$ cat config.mk
export PLATFORM = asap7
export DESIGN_NAME = pio_button
export DESIGN_NICKNAME = d
export VERILOG_FILES = /design/src/rtl/pio_button.sv
export SDC_FILE = /design/constraint.sdc
export NUM_CORES = 1
export LEC_CHECK = 0
export ABC_CLOCK_PERIOD_IN_PS = 204
export BUFFER_PORTS_ARGS = -buffer_cell BUFx2_ASAP7_75t_R
export CORE_UTILIZATION = 46
export CORNER = TC
export DETAILED_ROUTE_END_ITERATION = 7
export PLACE_DENSITY = 0.71
export SETUP_SLACK_MARGIN = 40.0
export SLEW_MARGIN = 40
export SYNTH_ARGS = -nofsm -noshare
export SYNTH_HDL_FRONTEND = slang
export SYNTH_SLANG_ARGS = --single-unit
$ cat constraint.sdc
# times in ps, capacitances in fF
create_clock -name clk -period 204 [get_ports clk]
set_clock_uncertainty 15 [all_clocks]
set_input_delay 20.4 -clock clk [delete_from_list [all_inputs] [get_ports clk]]
set_output_delay 20.4 -clock clk [all_outputs]
set_load 2 [all_outputs]
$ cat src/rtl/pio_button.sv
// Avalon-MM parallel input port with edge capture and a maskable level interrupt.
// Inputs are two-flop synchronized; edgecapture is sticky and write-1-to-clear.
module pio_button #(
    parameter int unsigned WIDTH     = 8,
    parameter int unsigned EDGE_TYPE = 0
) (
    input  logic             clk,
    input  logic             reset,
    input  logic [1:0]       address,
    input  logic             chipselect,
    input  logic             write_n,
    input  logic [WIDTH-1:0] writedata,
    input  logic [WIDTH-1:0] in_port,
    output logic [WIDTH-1:0] readdata,
    output logic             irq
);

    logic [WIDTH-1:0] r_s1;
    logic [WIDTH-1:0] r_s2;
    logic [WIDTH-1:0] r_s3;
    logic [WIDTH-1:0] r_irqmask;
    logic [WIDTH-1:0] r_edgecap;
    logic [WIDTH-1:0] r_readdata;

    logic             w_wr;
    logic             w_wr_mask;
    logic [WIDTH-1:0] w_event;
    logic [WIDTH-1:0] w_clear;
    logic [WIDTH-1:0] w_rdmux;

    assign w_wr      = chipselect & ~write_n;
    assign w_wr_mask = w_wr && (address == 2'd2);
    assign w_clear   = (w_wr && (address == 2'd3)) ? writedata : '0;

    always_comb begin
        w_event = '0;
        if (EDGE_TYPE == 0) begin
            w_event = r_s2 & ~r_s3;
        end else if (EDGE_TYPE == 1) begin
            w_event = ~r_s2 & r_s3;
        end else begin
            w_event = r_s2 ^ r_s3;
        end
    end

    always_comb begin
        w_rdmux = '0;
        case (address)
            2'd0:    w_rdmux = r_s2;
            2'd2:    w_rdmux = r_irqmask;
            2'd3:    w_rdmux = r_edgecap;
            default: w_rdmux = '0;
        endcase
    end

    always_ff @(posedge clk) begin
        if (reset) begin
            r_s1       <= '0;
            r_s2       <= '0;
            r_s3       <= '0;
            r_irqmask  <= '0;
            r_edgecap  <= '0;
            r_readdata <= '0;
        end else begin
            r_s1       <= in_port;
            r_s2       <= r_s1;
            r_s3       <= r_s2;
            r_readdata <= w_rdmux;
            if (w_wr_mask) begin
                r_irqmask <= writedata;
            end
            // A new event overrides a simultaneous clear so no edge is lost.
            r_edgecap <= (r_edgecap & ~w_clear) | w_event;
        end
    end

    assign readdata = r_readdata;
    assign irq      = |(r_edgecap & r_irqmask);

endmodule

* Word level (Yosys, flattened, before mapping)
Cells that the tools add are included.
Storage, ports and cells: bits in registers 48, input bits 22, output and inout bits 9, logic and storage cells 22
Cells by class: eq/ne operators 2, muxes and demuxes 2, bitwise logic cells 8, reduce and logical (&&, ||, !) cells 4
Operators with widths (number):
- $and A8 B8 Y8 | 3
- $pmux W8 S3 | 1
- $not A8 Y8 | 2
- $mux W8 | 1
- $or A8 B8 Y8 | 1
- $reduce_or A8 Y1 | 1
- $eq A2 B2 Y1 const B | 2
- $logic_and A1 B1 Y1 | 2
- $logic_not A2 Y1 | 1
- $and A1 B1 Y1 | 1
- $not A1 Y1 | 1

* Longest topological paths before layout
Gate-level depths: netlist of run 1.
depth in word-level cells 7, depth in mapped cells 5, mapped depth without buffers 3

* Least setup slack after synthesis of run 1
No wires, ideal clock.
kind input port to flip-flop, from input write_n, to register r_irqmask[0], setup time 20.1 ps, data arrival time 125.3 ps, data required time 168.9 ps, path slack 43.5 ps, stages 4, buffers on the path 1, cell sequence BUFx3 -> INVx1 -> AND4x2 -> OA211x2
Between the ends: cells in the longest elaborated chain, start to end 3
Ends and longest elaborated chain:
- start: declaration | line 11 | input logic write_n,
- $not A1 Y1 | line 31 | assign w_wr = chipselect & ~write_n;
- $and A1 B1 Y1 | line 31
- $logic_and A1 B1 Y1 | line 32 | assign w_wr_mask = w_wr && (address == 2'd2);
- end signal: assignment | line 70 | r_irqmask <= writedata;
- end: declaration | line 21 | logic [WIDTH-1:0] r_irqmask;
Every way passes these cells. A chain may end at the register's enable or synchronous reset.

* Worst setup path in the final report of run 1
from register r_edgecap[7], to output irq
Between the ends: cells in the longest elaborated chain, start to end 2
Ends and longest elaborated chain:
- start: declaration | line 22 | logic [WIDTH-1:0] r_edgecap;
- start signal: assignment | line 73 | r_edgecap <= (r_edgecap & ~w_clear) | w_event;
- $and A8 B8 Y8 | line 78 | assign irq = |(r_edgecap & r_irqmask);
- $reduce_or A8 Y1 | line 78
- end: declaration | line 15 | output logic irq
Every way passes these cells.

==> summary.txt, run 1 <==
Floorplanning
  – Rows: 27
  – DIE AREA: 92.81 µm²
  – Chip height: 9.634 µm
  – CORE AREA: 55.11 µm²
  – Initial Util: 48.65%
  – I/O pins: 31
  – Die W: 9.634 µm

CTS
  – H-tree Lvls: 2
  – Clock latency on the worst-skew pair: 57 ps
  – Num CTS Buffers: 5
  – Clk slew on worst S/H paths: 44 ps
  – CTS tree: done
  – CTS Sinks: 48
  – Max clock buf depth: 2
  – Root Buffer: BUFx2

Setup path
  – Nature of the critical path endpoint: primary output
  – Crit Path Category: flop to primary output
  – R2R cell count: 4
  – Startpoint types: flop
  – Max stage delay cell, worst path: DFFHQNx1
  – Worst Path Max Fanout: 2
  – Arrival time at the worst endpoint: 201 ps
  – Largest stage delay, worst path: 66 ps
  – CP Cell Sequence: OAI22x1, OR4x1, BUFx3
  – Crit path required time: 169 ps

Finish
  – Filler cell count: 281
  – Most common cell after layout, fill and taps aside: BUFx2
  – Share of cells above drive strength 1: 50.38%
  – Reg area: 14.00 µm²
  – Diode count: 0
  – Utilization after layout: 62.46%
  – Layout Nets: 283
  – Most frequent cells in the layout: BUFx2 (65), DFFHQNx1 (48), INVx1 (27)
  – Layout Area Growth over Synthesis: 28.38%
  – Multi-input gate area: 10.53 µm²

Timing
  – Final hold vios: 0
  – Final WS setup: -32.58 ps
  – Max Transition Viols Final: 0
  – Final worst path period share: 116.0%
  – Final hold slack: 0.6860 ps
  – Slew @ Worst Pin: 89.81 ps
  – Final worst path period need: 236.6 ps
  – Final Setup Violations: 1
  – Fmax: 4227 MHz
  – Slew HR: 71.93%
  – RSZ-0062 raised after global routing: yes

Placed design
  – Final Wtd Congestion: 0.5018
  – Post-DP HPWL: 313.3 µm
  – Port bufs: 30

Yosys
  – Sequential-to-total area share from yosys stat: 52.20%
  – Syn_nets: 204
  – Netlist cell types: 21
  – Compound-gate portion of the synthesized area: 18.81%
  – Synthesized area per cell: 0.1473 µm²
  – Yosys warns: 1
  – Seq cells post-synth: 48
  – Post-Syn Area: 26.81 µm²
  – Post-synthesis xor/xnor area fraction: 0%
  – Cell count after synthesis: 182
  – Largest family of logic cells by synthesized area: compound AO/OA/AOI/OAI gates
  – Post-synthesis simple-gate area fraction: 18.76%
  – Adder-cell share of the synthesized area: 0%

Drt
  – M2 Wirelength: 172 µm
  – Final WL: 474 µm
  – Drt via density: 5.867
  – Wire per inst: 1.500 µm
  – DRC: 0
  – Via Count: 1854
  – 1st-iter DRT viols: 37
  – Routed wire length on M4: 48 µm
  – Routed wl M3: 237 µm
  – DRT antenna net count: 0
  – TritonRoute pass-1 iters: 2

Global route
  – Vias in the first global route: 1783
  – Largest net degree at the start of global routing: 25
  – First-pass GRT wire length: 761 µm
  – Total global routing overflow: 0
  – Tot GR Track Use: 6.690%

Outcome
  – Failing checks: negative setup slack
  – Status: complete, but fails checks

Run
  – Max-Cap Viols: 0

Power and ir drop
  – VDD IR-drop max: 4.307 mV
  – Power per cell area: 14730 mW/mm²
  – LEAKAGE: 29.93 nW

Worst hold path
  – Hold depth: 5
  – Worst hold path class: input pin to flop
==> stage by stage <==
stage | setup TNS, ps | setup WS (ps) | power [mW] | cells | instance area [µm²]
floorplan | 0 | 43.54 | 0.3606 | 182 | 26.81
global placement | 0 | 21.67 | 0.3716 | 261 | 29.70
detailed placement | 0 | 21.22 | 0.3719 | 261 | 29.70
CTS | -32.24 | -32.24 | 0.5024 | 311 | 33.85
global route | -38.33 | -38.33 | 0.5185 | 316 | 34.42
finish | -32.58 | -32.58 | 0.5072 | 316 | 34.42
==> routing by layer <==
layer  vias to the layer above  global-route usage [%]  share of wire (%)
M7                           -                       0                  0
M6                           0                       0                  0
M5                           0                   2.554                3.4
M4                          16                   2.583                 10
M3                         111                   13.72                 50
M2                         952                   13.72                 36
M1                         775                       -                  -
==> Yosys cell counts, drive strengths merged <==
master	n	share of area, %
AND2	8	2.6
AND4	1	0.44
AO21	16	5.7
AO22	8	4.0
AO32	8	3.5
BUF	9	5.2
DFFHQN	48	52
INV	29	5.0
NOR2	33	11
OA211	8	3.5
OAI22	4	2.2
OR4	2	0.82
OR5	8	3.5
==> final timing paths <==
path	startpoint	to	slack [ps]
worst max-delay path	r_edgecap[7]	irq	-33
worst min-delay path	writedata[3]	r_edgecap[3]	0.7
worst max register to register	r_edgecap[4]	r_edgecap[4]	39
worst min register to register	r_s1[3]	r_s2[3]	33
==> sequential cells by signal, indices dropped and copies added, names as in the netlist <==
signal and cells:
r_irqmask 8, r_s2 8, r_s1 8, r_edgecap 8, readdata 8, r_s3 8
==> cells by family (layout without fill, tap and decap cells) <==
group                  count (synthesis)  in the layout
AOI/OAI and AO/OA                     44             44
and+or+nand+nor                       52             52
buffers and inverters                 38            118
DFF                                   48             48
==> final cells by class <==
cell class / instances / area share [%]
flip-flops and latches: 48 / 40.66
well taps: 54 / 4.574
inverters: 29 / 3.939
repair buffers: 81 / 18.55
multi-input cells: 96 / 30.58
clock inverters: 3 / 0.6353
clock buffers: 5 / 1.059
==> critical path: cells and delay by family (launching register included) <==
kind | cells | cell delay, ps
AND/OR/NAND/NOR | 1 | 40
buffers and inverters | 1 | 21
AO/OA/AOI/OAI | 1 | 16
flip-flops | 1 | 66
==> timing repair <==
action,4_1_cts,5_1_grt
resized for setup,14,6
pin swaps,4,7
endpoints found under the setup margin,9,15
hold buffers,36,3
endpoints found under the hold margin,36,6
setup buffers,6,2
==> where the power goes <==
part | switching [mW] | total, mW | internal (mW)
clock network | 0.0911 | 0.123 | 0.0314
logic | 0.0365 | 0.0820 | 0.0455
registers | 0.00925 | 0.303 | 0.293
Power figures use the tool's default switching activity.
==> run 2: changes to the inputs <==
--- a/config.mk
+++ b/config.mk
@@ -7,6 +7,7 @@
 export LEC_CHECK = 0
 export ABC_CLOCK_PERIOD_IN_PS = 204
 export BUFFER_PORTS_ARGS = -buffer_cell BUFx2_ASAP7_75t_R
+export CORE_ASPECT_RATIO = 1.2
 export CORE_UTILIZATION = 46
 export CORNER = TC
 export DETAILED_ROUTE_END_ITERATION = 7
==> run 2 against run 1 <==
  * The flow still finishes with violations (negative setup slack)
  * Cell count grew 1.6%
  * Worst setup slack gained 2.8 ps
  * First-iteration DRC count grew 38%
  * Sequential cell count is the same
  * Non-clock buffer count shrank 1
  * Critical path depth is the same
  * Combinational power shrank 0.7%
  * Maximum frequency grew 1.2%
  * Via count shrank 0.11%
  * Die area grew 0.14%
  * Count of clock-buffer cells in the layout grew 3
  * Core utilization shrank 0.90 points
==> summary.txt, run 2 (same netlist as run 1, synthesis figures left out) <==
Floorplanning
  – DIE AREA: 92.95 µm²
  – Rows: 30
  – I/O pins: 31
  – Die W: 8.969 µm
  – CORE AREA: 55.99 µm²
  – Initial Util: 47.89%
  – Chip height: 10.36 µm

Setup path
  – Largest stage delay, worst path: 65 ps
  – CP Cell Sequence: OAI22x1, OR4x1, BUFx3
  – Max stage delay cell, worst path: DFFHQNx1
  – Arrival time at the worst endpoint: 198 ps
  – Worst Path Max Fanout: 2
  – Nature of the critical path endpoint: primary output
  – Crit path required time: 169 ps
  – Startpoint types: flop
  – Crit Path Category: flop to primary output

Placed design
  – Placed cells: 270
  – Final Wtd Congestion: 0.5056
  – Pre-CTS WS: 15.80 ps
  – Post-DP HPWL: 319.9 µm
  – Port bufs: 30

CTS
  – Max clock buf depth: 2
  – CTS tree: done
  – Clk slew on worst S/H paths: 40 ps
  – Root Buffer: BUFx2
  – H-tree Lvls: 2
  – Num CTS Buffers: 5
  – CTS Sinks: 48
  – Clock latency on the worst-skew pair: 55 ps

Global route
  – Tot GR Track Use: 6.708%
  – Total global routing overflow: 0
  – Largest net degree at the start of global routing: 17
  – Vias in the first global route: 1814
  – First-pass GRT wire length: 780 µm

Timing
  – Final WS setup: -29.76 ps
  – RSZ-0062 raised after global routing: yes
  – Final Setup Violations: 1
  – Fmax: 4278 MHz
  – Slew HR: 69.61%
  – Max Transition Viols Final: 0
  – Slew @ Worst Pin: 97.25 ps
  – Final hold vios: 0
  – Final worst path period share: 114.6%
  – Final worst path period need: 233.8 ps

Finish
  – Layout Area Growth over Synthesis: 28.55%
  – Most frequent cells in the layout: BUFx2 (63), DFFHQNx1 (48), INVx1 (27)
  – Layout Nets: 282
  – Diode count: 0
  – Most common cell after layout, fill and taps aside: BUFx2
  – Share of cells above drive strength 1: 49.04%
  – Non-Filler Instances: 321

Drt
  – DRT antenna net count: 0
  – TritonRoute pass-1 iters: 3
  – Final WL: 479 µm
  – Wire per inst: 1.492 µm
  – Via Count: 1852
  – 1st-iter DRT viols: 51
  – DRC: 0
  – Drt via density: 5.769

Run
  – Max-Cap Viols: 0

Worst hold path
  – Worst hold path class: input pin to flop

Outcome
  – Failing checks: negative setup slack
  – Status: complete, but fails checks

Power and ir drop
  – LEAKAGE: 29.77 nW
  – Power per cell area: 14820 mW/mm²
  – VDD IR-drop max: 3.568 mV
[run 2: cell count changes in the layout (fill, tap and decap cells not counted), sizes merged]
cell  previous run  this run
INV             32        29
BUF             86        88
[run 2: power by group]
group	switching, mW	total [mW]	internal (mW)
registers	0.00948	0.303	0.294
clock network	0.0830	0.127	0.0435
logic	0.0361	0.0814	0.0452
total	0.129	0.511	0.382
[run 2: worst paths after layout]
check / end / slack (ps) / cells past startpoint / start
hold reg to reg: r_s2[1] / 33 / 1 / r_s1[1]
setup reg to reg: r_edgecap[2] / 27 / 5 / r_edgecap[2]
setup / recovery: irq / -30 / 3 / r_edgecap[2]
hold / removal: r_edgecap[3] / 3 / 5 / writedata[3]
[run 2: layer usage]
metal / vias up / wire length [µm] / global-route usage, %
M7: - / 0 / 0
M6: 0 / 0 / 0
M5: 0 / 17 / 2.307
M4: 19 / 40 / 3.083
M3: 89 / 243 / 13.75
M2: 971 / 178 / 13.56
M1: 773 / - / -
[run 2: worst max-delay path: cells and delay by family, from the launching register on]
kind            cells  cell delay [ps]
compound gates      1               17
simple gates        1               39
flops               1               65
buf+inv             1               21
[run 2: cell type report]
| class | instances | area (µm²) |
|---|---|---|
| fillers | 305 | 21.52 |
| flip-flops and latches | 48 | 14.00 |
| multi-input cells | 96 | 10.44 |
| repair buffers | 80 | 6.299 |
| well taps | 60 | 1.750 |
| inverters | 29 | 1.356 |
| clock buffers | 8 | 0.6269 |
[run 2: repair_timing]
item	CTS	global route
gates cloned	0	0
pin swaps	4	5
hold buffers	35	0
hold endpoints to repair	33	0
setup endpoints to repair	9	15
setup buffers	6	2
resized for setup	14	4
[run 2: per-stage QoR]
step	total power [mW]	area (µm²)	TNS, ps	util [%]	hold WS (ps)
2_1_floorplan	0.3606	26.81	0	-	11.45
3_3_place_gp	0.3722	30.02	0	53.62	27.93
3_5_place_dp	0.3726	30.02	0	53.62	28.25
4_1_cts	0.5084	34.15	-29.53	60.99	2.444
5_1_grt	0.5236	34.47	-36.41	61.56	0.1092
6_report	0.5109	34.47	-29.76	61.56	2.650
